[config.mk]
export PLATFORM = asap7
export DESIGN_NAME = switch_debouncer
export DESIGN_NICKNAME = d
export VERILOG_FILES = /design/src/rtl/switch_debouncer.sv
export SDC_FILE = /design/constraint.sdc
export NUM_CORES = 1
export LEC_CHECK = 0
export ABC_CLOCK_PERIOD_IN_PS = 620
export BUFFER_PORTS_ARGS = -buffer_cell BUFx3_ASAP7_75t_R
export CORE_ASPECT_RATIO = 0.9
export CORE_MARGIN = 3
export CORE_UTILIZATION = 55
export CORNER = TC
export DETAILED_ROUTE_END_ITERATION = 16
export GPL_TIMING_DRIVEN = 1
export HOLD_SLACK_MARGIN = 12.0
export PLACE_DENSITY = 0.75
export SLEW_MARGIN = 20
export SYNTH_ARGS = -nofsm -noshare
export SYNTH_HDL_FRONTEND = slang
export SYNTH_SLANG_ARGS = --single-unit
[constraint.sdc]
# times in ps, capacitances in fF
create_clock -name clk -period 620 [get_ports clk]
set_clock_uncertainty 15 [all_clocks]
set_input_delay 31 -clock clk [delete_from_list [all_inputs] [get_ports clk]]
set_output_delay 31 -clock clk [all_outputs]
set_load 3 [all_outputs]
[src/rtl/switch_debouncer.sv]
// Purpose: 2-flop synchroniser plus per-bit stability-counter debouncer for slide switches, with rise/fall/change pulses.
// Latency: a new stable level first sampled on edge 1 reaches sw_db (and the pulses) on edge STABLE_CYCLES+2.
// Backpressure: none; free-running, the outputs are registered levels and single-cycle pulses.
module switch_debouncer #(
  parameter int WIDTH         = 8,
  parameter int STABLE_CYCLES = 50000,
  parameter int CNT_W         = 16
) (
  input  logic             clk,
  input  logic             rst_n,
  input  logic [WIDTH-1:0] switch,
  output logic [WIDTH-1:0] sw_db,
  output logic [WIDTH-1:0] sw_rise,
  output logic [WIDTH-1:0] sw_fall,
  output logic             sw_change
);

  // Terminal count: the bit flips on the edge where its counter already holds this value.
  localparam logic [CNT_W-1:0] CNT_MAX = CNT_W'(STABLE_CYCLES - 1);

  // Reject illegal builds at elaboration rather than producing a silently wrapping counter.
  if (STABLE_CYCLES < 1 || STABLE_CYCLES > 65535) begin : g_bad_stable
    $error("switch_debouncer: STABLE_CYCLES out of range 1..65535");
  end
  if ((64'd1 << CNT_W) <= 64'(STABLE_CYCLES - 1)) begin : g_bad_cnt_w
    $error("switch_debouncer: CNT_W too narrow for STABLE_CYCLES-1");
  end

  logic [WIDTH-1:0] s1_q;
  logic [WIDTH-1:0] s2_q;
  logic [CNT_W-1:0] cnt_q [WIDTH];
  logic [CNT_W-1:0] cnt_d [WIDTH];
  logic [WIDTH-1:0] db_q;
  logic [WIDTH-1:0] db_d;
  logic [WIDTH-1:0] rise_q;
  logic [WIDTH-1:0] rise_d;
  logic [WIDTH-1:0] fall_q;
  logic [WIDTH-1:0] fall_d;
  logic             change_q;
  logic             change_d;

  // Per-bit stability counting: any cycle back at the debounced level restarts the count.
  always_comb begin
    cnt_d    = cnt_q;
    db_d     = db_q;
    rise_d   = '0;
    fall_d   = '0;
    change_d = 1'b0;
    for (int i = 0; i < WIDTH; i++) begin
      if (s2_q[i] == db_q[i]) begin
        cnt_d[i] = '0;
      end else if (cnt_q[i] == CNT_MAX) begin
        db_d[i]   = s2_q[i];
        cnt_d[i]  = '0;
        rise_d[i] = s2_q[i];
        fall_d[i] = ~s2_q[i];
      end else begin
        cnt_d[i] = cnt_q[i] + 1'b1;
      end
    end
    change_d = |(rise_d | fall_d);
  end

  // Synchroniser, counters, debounced level and pulse registers; synchronous active-low reset discards all of it.
  always_ff @(posedge clk) begin
    if (!rst_n) begin
      s1_q     <= '0;
      s2_q     <= '0;
      db_q     <= '0;
      rise_q   <= '0;
      fall_q   <= '0;
      change_q <= 1'b0;
      for (int i = 0; i < WIDTH; i++) begin
        cnt_q[i] <= '0;
      end
    end else begin
      s1_q     <= switch;
      s2_q     <= s1_q;
      db_q     <= db_d;
      rise_q   <= rise_d;
      fall_q   <= fall_d;
      change_q <= change_d;
      for (int i = 0; i < WIDTH; i++) begin
        cnt_q[i] <= cnt_d[i];
      end
    end
  end

  assign sw_db     = db_q;
  assign sw_rise   = rise_q;
  assign sw_fall   = fall_q;
  assign sw_change = change_q;

endmodule

; ---- After elaboration in Yosys (flattened, before gate mapping)
; Cells that the tools add are included.
[op_classes]
addsub = 8
mul = 0
n_div = 0
magnitude_cmp = 0
n_eq_ne = 16
shift = 0
muxes = 32
bitwise = 18
n_reduce_logical = 17
[ops]
columns = operator, n
row1 = adder 16 x 1 -> 16 bit (second input constant), 8
row2 = == test 16 bit (second input constant), 8
row3 = two-way mux 1 bit, 32
row4 = OR reduction 3 bit, 8
row5 = inverter 1 bit, 17
row6 = AND reduction 2 bit, 8
row7 = == test 1 bit, 8
row8 = bitwise OR 8 bit, 1
row9 = OR reduction 8 bit, 1
[totals]
register_bits = 169
latchBits = 0
ramBits = 0
rom_bits = 0
input_bits = 10
memories = 0

; ---- Depth between registers and ports, before layout
; Gate-level depths: netlist of the first run.
[depth]
word_depth = 5
mapped_depth = 7

; ---- Least setup slack after synthesis of the first run
; OpenSTA, ideal clock, no wires.
[synth_path]
kind = register -> register
from = reg cnt_q[48] (netlist bit)
to = reg cnt_q[63] (netlist bit)
setup_ps = 20.2
arrival_time_ps = 286.7
required_ps = 584.8
setup_slack_ps = 298.1
path_stages_with_launch = 6
path_buffers = 0
cell_sequence = DFFHQNx1 -> OR5x1 -> OR5x1 -> OR4x1 -> OAI21x1 -> AND3x2
[synth_via]
elab_chain_cells = 2
elab_cells_between_ends = 3
[synth_rtl]
columns = item, line
row1 = start: declaration, 31  ; logic [CNT_W-1:0] cnt_q [WIDTH];
row2 = start signal: indexed assignment, 84  ; cnt_q[i] <= cnt_d[i];
row3 = branches (longest 2 deep; another with adder 16 x 1 -> 16 bit), -
; Several ways; the timed one is not identified.
; A chain may end at the register's enable or synchronous reset.

; ---- Worst setup path after layout of the first run
; Same ends and word-level chain as after synthesis.

==> metrics.md, run 1 <==
| Metric | Value |
|---|---|
| Status | `completed` |
| Starting DRT DRC Count | `149` |
| Final count of pins violating max slew | `0` |
| Vias in the first global route | `~6000` |
| IO Port Bufs | `34` |
| Slew margin rel. | `58.9%` |
| Syn. warnings | `1` |
| RSZ-0062 raised after global routing | `false` |
| Crit path kind | `reg2reg` |
| #FFs+latches synth | `approximately 170` |
| Post-Syn Area | `101 um2` |
| Crit path depth | `5` |
| Chip Height | `between 15 and 20 um` |
| Final wirelength | `1530 um` |
| Worst r2r dst | `cnt_q[63]$_SDFF_PP0_` |
| Sw power | `0.134 mW` |
| Mapped Cells | `roughly 740` |
| Gpl congestion | `just over 0.5` |
| Ratio of cells with drive above 1 in the final layout | `26.5%` |
| Worst Setup SP | `cnt_q[48]$_SDFF_PP0_` |
| Via count | `6291` |
| Arrival time worst endpoint | `392 ps` |
| Crit path cell chain | `OR5x1 > OR5x1 > OR4x1 > OAI21x1 > AND3x2` |
| Core footprint | `roughly 180 um2` |
| Syn avg cell area | `0.136 um2` |
| CP Buf/Inv Count | `0` |
| Setup TNS | `0 ps` |
| Max_cap viols | `0` |
| CTS tree | `done` |
| Placed Instances | `855` |
| Overflow after GRT | `0` |
| Startpoint Class | `flop` |
| Power Internal | `0.546 mW` |
| Comb power frac | `under 10%` |
| Worst hold path depth | `6` |
| Skew-Pair Late Insertion Delay | `~86 ps` |
| Pwr dens | `5900 nW/um2` |
| Maximum vdd ir drop | `roughly 0.0025 V` |
| # fillers | `857` |
| Min Hold Slack | `15.5 ps` |
| Critical Path Max Stage Delay | `between 70 and 80 ps` |
| Row count | `46` |
| Cells on worst reg2reg path | `5` |
| Fin util | `65.2%` |
| Tightest Hold Check Type | `in2reg` |
| I/O pin total | `35` |
| Power share of the clock group | `50.0%` |
| Seq/Total Area, Yosys | `between 40% and 50%` |
| Clock buffer depth | `2` |
| Die width | `20.3 um` |
| P&R area growth vs syn | `14.1%` |
| Reg2Reg Launch Point | `cnt_q[48]$_SDFF_PP0_` |
| Reg2Reg Setup Slack | `284 ps` |
| DR WL/cell | `1.66 um` |
| Crit-path most repeated cell | `OR5x1` |
| Antenna-violating nets left | `0` |
| DRC viols | `0` |
| Final worst-path cycle share | `54.2%` |
| Total GRT Usage | `between 4 and 5%` |
| CP max stage cell | `DFFHQNx1` |
| Endpoint type of the worst setup path | `flop` |
| Switching share of power | `19.7%` |
| First-pass DRT Iterations | `4` |
| Gates resized, CTS repair | `0` |
| DP Wirelength | `1080 um` |
| Synth unique cells | `24` |
| Least-Margin Pin Slew | `around 130 ps` |
| # setup viols final | `0` |
| Avg Vias per Cell | `between 6 and 7` |
| Global-route wire length before repair | `2580 um` |
| Number of inserted diodes | `0` |
| Root Driver | `BUFx4` |
| Post-synth net total | `753` |
| Worst Hold Launch | `switch[5]` |
| H-tree depth | `4` |
| Nets@finish | `slightly above 800` |
| WP data required | `roughly 680 ps` |
| Largest net degree at the start of global routing | `50` |
| Crit-path max FO | `6` |
| DIE AREA | `383 um2` |
| Initial Util | `57.1%` |
| Clock sinks | `169` |
| Total CTS buffers | `17` |
| Non-Filler Instances | `925` |
| Max Clk Rate | `2970 MHz` |
| Flop pwr share | `48.0%` |
| Worst-path clk slew | `17 ps` |
| Static leakage | `108 nW` |
| Crit path capture | `cnt_q[63]$_SDFF_PP0_` |
| Min Tclk post-route | `about 340 ps` |
| Top Family by Delay on Critical Path | `simple AND/OR/NAND/NOR gates` |
| Final hold violations | `0` |
## metrics by stage
stage	cell area (um2)	power, mW	setup WS (ps)
after floorplan	101	0.345	298
after global placement	106	0.347	289
after detailed placement	106	0.347	284
after CTS	115	0.684	283
after global routing	115	0.694	277
final	115	0.680	284
## power groups by stage
stage / clock (mW) / combinational, mW / sequential (mW)
after floorplan: 0 / 0.00803 / 0.337
after global placement: 0 / 0.00946 / 0.338
after detailed placement: 0 / 0.00958 / 0.338
after CTS: 0.344 / 0.0130 / 0.327
after global routing: 0.354 / 0.0143 / 0.326
final: 0.340 / 0.0135 / 0.326
## cell usage after synthesis
library cell  number  share of area (%)
OR2x2             29                2.5
OR3x1             41                3.5
AND3x2             2               0.20
OA211x2            6               0.69
XOR2x2            22                3.5
AO22x1             2               0.26
OR5x1             17                2.0
XNOR2x2            5               0.79
OA31x2             1               0.22
INVx1             72                3.1
BUFx3              1              0.087
XNOR2x1            4               0.69
OA21x2             3               0.30
AND4x1            36                3.6
DFFHQNx1         169                 49
AND2x2            49                4.2
NOR3x1             2               0.32
NOR2x1            16                1.4
NAND2x1           99                8.6
AND5x1             2               0.23
AND3x1           105                9.1
BUFx2             13               0.94
OR4x1             31                3.1
OAI21x1           16                1.8
## cells in the final DEF (no fill, tap or decap), types with 4 or more instances in the layout
| cell | Yosys | layout |
|---|---|---|
| BUFx2 | 13 | 39 |
| AND2x2 | 49 | 49 |
| XNOR2x2 | 5 | 5 |
| XNOR2x1 | 4 | 4 |
| OA211x2 | 6 | 6 |
| INVx1 | 72 | 72 |
| XOR2x2 | 22 | 22 |
| BUFx3 | 1 | 34 |
| BUFx10 | 0 | 18 |
| OR5x1 | 17 | 17 |
| OR4x1 | 31 | 31 |
| OR2x2 | 29 | 29 |
| OAI21x1 | 16 | 16 |
| AND3x1 | 105 | 105 |
| OR3x1 | 41 | 41 |
| BUFx24 | 0 | 5 |
| NAND2x1 | 99 | 99 |
| NOR2x1 | 16 | 16 |
| AND4x1 | 36 | 36 |
| DFFHQNx1 | 169 | 169 |
## worst min path at each step
stage                            endpoint
global placement       s1_q[4]$_SDFF_PN0_
CTS                 sw_rise[7]$_SDFF_PN0_
detailed placement     s1_q[4]$_SDFF_PN0_
finish                 s1_q[5]$_SDFF_PN0_
global route           s1_q[5]$_SDFF_PN0_
floorplan              s1_q[0]$_SDFF_PN0_
## worst reg2reg max path, stage by stage (launching register included)
cell,delay (ps)
DFFHQNx1,72
OR5x1,65
OR5x1,67
OR4x1,57
OAI21x1,18
AND3x2,29
## logic make-up (layout without fill, tap and decap cells)
logic type                Yosys count  count (layout)  share of synthesized area (%)
xor gates and xnor gates           31              31                           4.98
and+or+nand+nor                   429             429                           38.8
buffers and inverters              86             176                           4.14
DFF                               169             169                           48.8
AOI/OAI and AO/OA                  28              28                           3.32
## final cells by class
class / instances / area, um2 / share of cell area [%]
Clock inverter: 7 / 0.860 / 0.746
Clock buffer: 25 / 6.04 / 5.23
Inverter: 72 / 3.15 / 2.73
Tap cell: 92 / 2.68 / 2.33
Timing Repair Buffer: 72 / 5.74 / 4.98
Sequential cell: 169 / 49.3 / 42.7
Multi-Input combinational cell: 488 / 47.6 / 41.3
## routing by layer
layer | up-vias | routed length [um] | track usage [%]
M1 | 2681 | - | -
M2 | 3395 | 643 | 10.7
M3 | 187 | 770 | 9.80
M4 | 28 | 90 | 1.98
M5 | 0 | 27 | 1.13
M6 | 0 | 0 | 0
M7 | - | 0 | 0
## registers in the layout (all words and copies together) (netlist names)
signal and flops:
s1_q 8, s2_q 8, cnt_q 128, sw_fall 8, sw_db 8, sw_rise 8
sw_change 1
## timing repair
item | 4_1_cts | 5_1_grt
hold buffers | 33 | 5
setup buffers | 0 | 0
hold endpoints to repair | 36 | 5
Note: power is estimated with default switching activity, not from simulation.
==> run 2: changes to the inputs <==
Settings changed: ABC_AREA set to 1, ABC_CLOCK_PERIOD_IN_PS 620 to 271, PLACE_DENSITY 0.75 to 0.77.
Clock period 620 ps to 271 ps, I/O delays scaled along.
==> run 2 against run 1 <==
Against the previous run:
- register-to-register slack got worse by 280 ps
- first-iteration DRC count fell by 50%
- largest power group is now sequential cells
- sequential power rose by 130%
- critical endpoint is now cnt_q[61]$_SDFF_PP0_
==> metrics.md, run 2 <==
| Metric | Value |
|---|---|
| Status | `completed` |
| Row count | `51` |
| Slew margin rel. | `61.5%` |
| Avg Vias per Cell | `about 6.0` |
| Startpoint Class | `flop` |
| Min Tclk post-route | `265 ps` |
| Largest register FFs | `~130` |
| Static leakage | `148 nW` |
| DIE AREA | `about 440 um2` |
| Synth unique cells | `33` |
| Global-route wire length before repair | `3170 um` |
| DRC viols | `0` |
| #FFs+latches synth | `169` |
| Via count | `7487` |
| Yosys top cell by area | `DFFHQNx1` |
| Prevailing post-synth register cell | `DFFHQNx1` |
| Post-DP Area | `136 um2` |
| Antenna-violating nets left | `0` |
| DR WL/cell | `1.48 um` |
| I/O pin total | `35` |
| Maximum vdd ir drop | `0.00587 V` |
| Max Clk Rate | `3770 MHz` |
| Commonest non-fill, non-tap cells in the layout | `DFFHQNx1, INVx1, BUFx3` |
| Seq/Total Area, Yosys | `39.8%` |
| Core footprint | `between 200 and 250 um2` |
| Syn avg cell area | `between 0.1 and 0.15 um2` |
| Starting DRT DRC Count | `74` |
| Ratio of cells with drive above 1 in the final layout | `36.8%` |
| Post-route design area | `roughly 150 um2` |
| Post-Syn Area | `124 um2` |
| Most common cell after layout, fill and taps aside | `DFFHQNx1` |
| Post-synth net total | `between 900 and 1000` |
| Syn. warnings | `1` |
| # setup viols final | `0` |
| Ys async rst share | `0%` |
| First-pass DRT Iterations | `3` |
| Max_cap viols | `0` |
| Nets@finish | `1142` |
| Total GRT Usage | `5.27%` |
| Root Driver | `BUFx4` |
| Final hold violations | `0` |
| CP Buf/Inv Count | `2` |
| Pwr dens | `10400 nW/um2` |
| CTS tree | `done` |
| Initial Util | `57.0%` |
| Crit-path max FO | `12` |
| Skew-Pair Late Insertion Delay | `87 ps` |
| Top Family by Delay on Critical Path | `simple AND/OR/NAND/NOR gates` |
| Count leader, synth | `DFFHQNx1` |
| Worst-path clk slew | `about 16 ps` |
| Crit-path most repeated cell | `AOI21x1` |
| Setup TNS | `0 ps` |
| Total CTS buffers | `17` |
| Critical Path Max Stage Delay | `65 ps` |
| Arrival time worst endpoint | `321 ps` |
| Tightest Hold Check Type | `in2reg` |
| Overflow after GRT | `0` |
| Pwr Total | `1.53 mW` |
| Commonest cells in the netlist | `DFFHQNx1, INVx1, NOR2x1` |
| Crit path cell chain | `NOR2x2 > NAND2x2 > INVx1 > AND2x2 > AOI21x1 > BUFx3 > OAI21x1 > AOI21x1` |
| Crit path kind | `reg2reg` |
| Vias in the first global route | `7422` |
| RSZ-0062 raised after global routing | `true` |
| H-tree depth | `4` |
| Mapped Cells | `between 900 and 1000` |
| Top reg by flops | `cnt_q` |
| Final wirelength | `between 1500 and 2000 um` |
| Ranking of synthesized cells by area | `DFFHQNx1, NOR2x1, NAND2x1` |
| WP data required | `326 ps` |
| Min Hold Slack | `19.0 ps` |
| Largest net degree at the start of global routing | `21` |
| Number of inserted diodes | `0` |
| Share of the synthesized area in the top cell type | `39.8%` |
| Endpoint type of the worst setup path | `flop` |
| Least-Margin Pin Slew | `123 ps` |
| P&R area growth vs syn | `18.8%` |
| Gpl congestion | `0.540` |
| Final count of pins violating max slew | `0` |
| CP max stage cell | `DFFHQNx1` |
| Die width | `21.8 um` |
| Clock buffer depth | `2` |
| DP Wirelength | `around 1400 um` |
| Final worst-path cycle share | `97.9%` |
| IO Port Bufs | `34` |
| Clock sinks | `approximately 170` |
| Chip Height | `20.2 um` |
[run 2: kinds of logic (layout without fill, tap and decap cells)]
group,after synthesis,in the layout,share of synthesized area (%)
AND/OR/NAND/NOR,495,496,42.0
flip-flops,169,169,39.8
buffers and inverters,165,363,6.95
AO/OA/AOI/OAI,89,89,7.76
XOR/XNOR,27,27,3.50
[run 2: worst min-delay path, cell delays in order]
cell and delay (ps):
BUFx2 15, BUFx2 17, BUFx2 17, BUFx3 16, BUFx2 17, AND2x2 18, BUFx2 17
[run 2: worst paths after layout]
kind | from | endpoint | slack [ps] | depth (start not counted)
worst min-delay path | switch[3] | s1_q[3]$_SDFF_PN0_ | 19 | 7
worst min register to register | s1_q[2]$_SDFF_PN0_ | s2_q[2]$_SDFF_PN0_ | 30 | 1
worst max-delay path | cnt_q[48]$_SDFF_PP0_ | cnt_q[61]$_SDFF_PP0_ | 6 | 8
worst max register to register | cnt_q[48]$_SDFF_PP0_ | cnt_q[61]$_SDFF_PP0_ | 6 | 8
[run 2: timing repair]
item | in CTS | in global routing
hold buffers | 48 | 2
gates resized for setup | 0 | 7
endpoints found under the setup margin | 10 | 43
cloned | 0 | 1
pin swaps | 1 | 7
endpoints found under the hold margin | 46 | 2
setup buffers | 2 | 12
[run 2: through the flow]
step           setup WS (ps)  utilization [%]  std cells
2_1_floorplan          -3.43                -        945
3_3_place_gp           -1.98             62.4       1150
3_5_place_dp           -6.32             62.4       1150
4_1_cts                 1.33             67.1       1231
5_1_grt                -4.18             67.7       1246
6_report                5.73             67.7       1246
[run 2: area by class of cell]
class                      instances  area (um2)
fill                            1085        70.0
multi-input combinational        612        66.2
sequential                       169        49.3
timing repair buffer             184        15.7
inverter                         148        6.77
clock buffer                      26        5.79
tap                              102        2.97
clock inverter                     5       0.423
[run 2: where the power goes]
group / total (mW) / switching [mW] / internal (mW)
combinational: 0.0467 / 0.0228 / 0.0238
clock: 0.737 / 0.281 / 0.455
sequential: 0.747 / 0.00353 / 0.743
total: 1.53 / 0.307 / 1.22
[run 2: layer usage]
layer	up-vias	global-route usage [%]	wire length (um)
M6	0	0	0
M2	3916	11.4	776
M5	0	1.41	43
M7	-	0	0
M3	185	10.9	920
M1	3347	-	-
M4	39	1.76	106
==> run 3: changes to the inputs <==
Settings changed: RECOVER_POWER set to 25.
==> run 3 against run 2 <==
Against the previous run:
- fmax is essentially flat
- die area stayed put
- clock-buffer cell count unchanged
- worst setup slack got worse by 0.22 ps
- routed wire length did not move
- non-clock buffer count did not move
- global-route usage is the same
- utilization fell by 0.15 points
- final area is 0.22% lower
- final cell count unchanged
==> metrics.md, run 3 (same netlist as run 2, synthesis figures left out) <==
| Metric | Value |
|---|---|
| Status | `completed` |
| Crit path kind | `reg2reg` |
| WP data required | `326 ps` |
| DRC viols | `0` |
| IO Port Bufs | `34` |
| Top reg by flops | `cnt_q` |
| Largest net degree at the start of global routing | `21` |
| Total CTS buffers | `17` |
| Tightest Hold Check Type | `in2reg` |
| Power Internal | `1.22 mW` |
| Maximum vdd ir drop | `0.00587 V` |
| Max Clk Rate | `3770 MHz` |
| Post-DP Area | `136 um2` |
| Root Driver | `BUFx4` |
| Switching share of power | `20.1%` |
| Pwr Total | `about 1.5 mW` |
| Final worst-path cycle share | `98.0%` |
| H-tree depth | `4` |
| Total GRT Usage | `5.27%` |
| Via count | `7525` |
| Static leakage | `147 nW` |
| Setup TNS | `0 ps` |
| Vias in the first global route | `7422` |
| Avg Vias per Cell | `6.04` |
| Min Tclk post-route | `about 270 ps` |
| Nets@finish | `around 1100` |
| CTS tree | `done` |
| Final count of pins violating max slew | `0` |
| Comb power frac | `3.0%` |
| Gpl congestion | `0.540` |
| Skew-Pair Late Insertion Delay | `about 90 ps` |
| Worst-path clk slew | `16 ps` |
| Number of inserted diodes | `0` |
| Slew margin rel. | `between 60% and 70%` |
| Global-route wire length before repair | `3170 um` |
| RSZ-0062 raised after global routing | `true` |
| Worst Hold Launch | `switch[3]` |
| Largest register FFs | `128` |
| Startpoint Class | `flop` |
| Commonest non-fill, non-tap cells in the layout | `DFFHQNx1, INVx1, BUFx3` |
| Worst Setup SP | `cnt_q[48]$_SDFF_PP0_` |
| Die width | `21.8 um` |
| Clock buffer depth | `2` |
| Post-route design area | `147 um2` |
| DIE AREA | `~440 um2` |
| Initial Util | `roughly 57%` |
| Flop pwr share | `48.8%` |
| Starting DRT DRC Count | `79` |
| First-pass DRT Iterations | `3` |
| Final hold violations | `0` |
| Least-Margin Pin Slew | `around 120 ps` |
| Arrival time worst endpoint | `321 ps` |
| Chip Height | `20.2 um` |
| Core footprint | `217 um2` |
| Max_cap viols | `0` |
| Crit-path max FO | `12` |
| Reg2Reg Launch Point | `cnt_q[48]$_SDFF_PP0_` |
| Pwr dens | `10400 nW/um2` |
| DR WL/cell | `1.48 um` |
| Endpoint type of the worst setup path | `flop` |
| Antenna-violating nets left | `0` |
| DP Wirelength | `between 1000 and 1500 um` |
| Final wirelength | `~1800 um` |
| Clock sinks | `169` |
| I/O pin total | `35` |
| Power share of the clock group | `48.2%` |
| # setup viols final | `0` |
| Most common cell after layout, fill and taps aside | `DFFHQNx1` |
| Sw power | `0.308 mW` |
| Row count | `a little over 50` |
| Ratio of cells with drive above 1 in the final layout | `36.7%` |
| P&R area growth vs syn | `18.5%` |
| Overflow after GRT | `0` |
-- run 3: cell type report --
cell class	count	area [um2]
clock buffer	26	5.79
tap	102	2.97
timing repair buffer	184	15.4
clock inverter	5	0.423
sequential	169	49.3
multi-input combinational	612	66.1
fill	1088	70.3
inverter	148	6.77
-- run 3: worst paths after layout --
path	endpoint	slack, ps	depth (start not counted)
worst min register to register	s2_q[2]$_SDFF_PN0_	30	1
worst min-delay path	s1_q[3]$_SDFF_PN0_	19	7
worst max register to register	cnt_q[61]$_SDFF_PP0_	6	8
worst max-delay path	cnt_q[61]$_SDFF_PP0_	6	8
-- run 3: power by group through the flow --
stage | clock [mW] | sequential, mW | combinational, mW
6_report | 0.737 | 0.747 | 0.0461
4_1_cts | 0.743 | 0.747 | 0.0454
5_1_grt | 0.768 | 0.745 | 0.0485
2_1_floorplan | 0 | 0.772 | 0.0266
3_5_place_dp | 0 | 0.772 | 0.0329
3_3_place_gp | 0 | 0.772 | 0.0327
-- run 3: critical path, cell delays in order (launching register included) --
cell and delay, ps:
DFFHQNx1 65, NOR2x2 25, NAND2x2 22, INVx1 18, AND2x2 25, AOI21x1 14
BUFx3 32, OAI21x1 18, AOI21x1 14
-- run 3: per-stage QoR --
stage / util [%] / worst slack (ps) / hold WS, ps / instances
finish: 67.6 / 5.51 / 18.8 / 1246
global route: 67.6 / -4.42 / 13.8 / 1246
CTS: 67.1 / 1.33 / 12.6 / 1231
detailed placement: 62.4 / -6.32 / 20.2 / 1150
global placement: 62.4 / -1.98 / 20.0 / 1150
floorplan: - / -3.43 / 4.60 / 945
-- run 3: what timing repair did --
item	in CTS	in global routing
gates cloned	0	1
resized for setup	0	7
hold endpoints to repair	46	2
pin swaps	1	7
setup buffers	2	12
endpoints found under the setup margin	10	43
hold buffers	48	2
-- run 3: routing by layer --
metal  GRT usage (%)  routed length (um)  part of all wire [%]  vias up
M1                 -                   -                     -     3347
M2              11.4                 778                    42     3950
M3              10.9                 920                    50      187
M4              1.76                 104                   5.6       41
M5              1.41                  43                   2.3        0
M6                 0                   0                     0        0
M7                 0                   0                     0        -
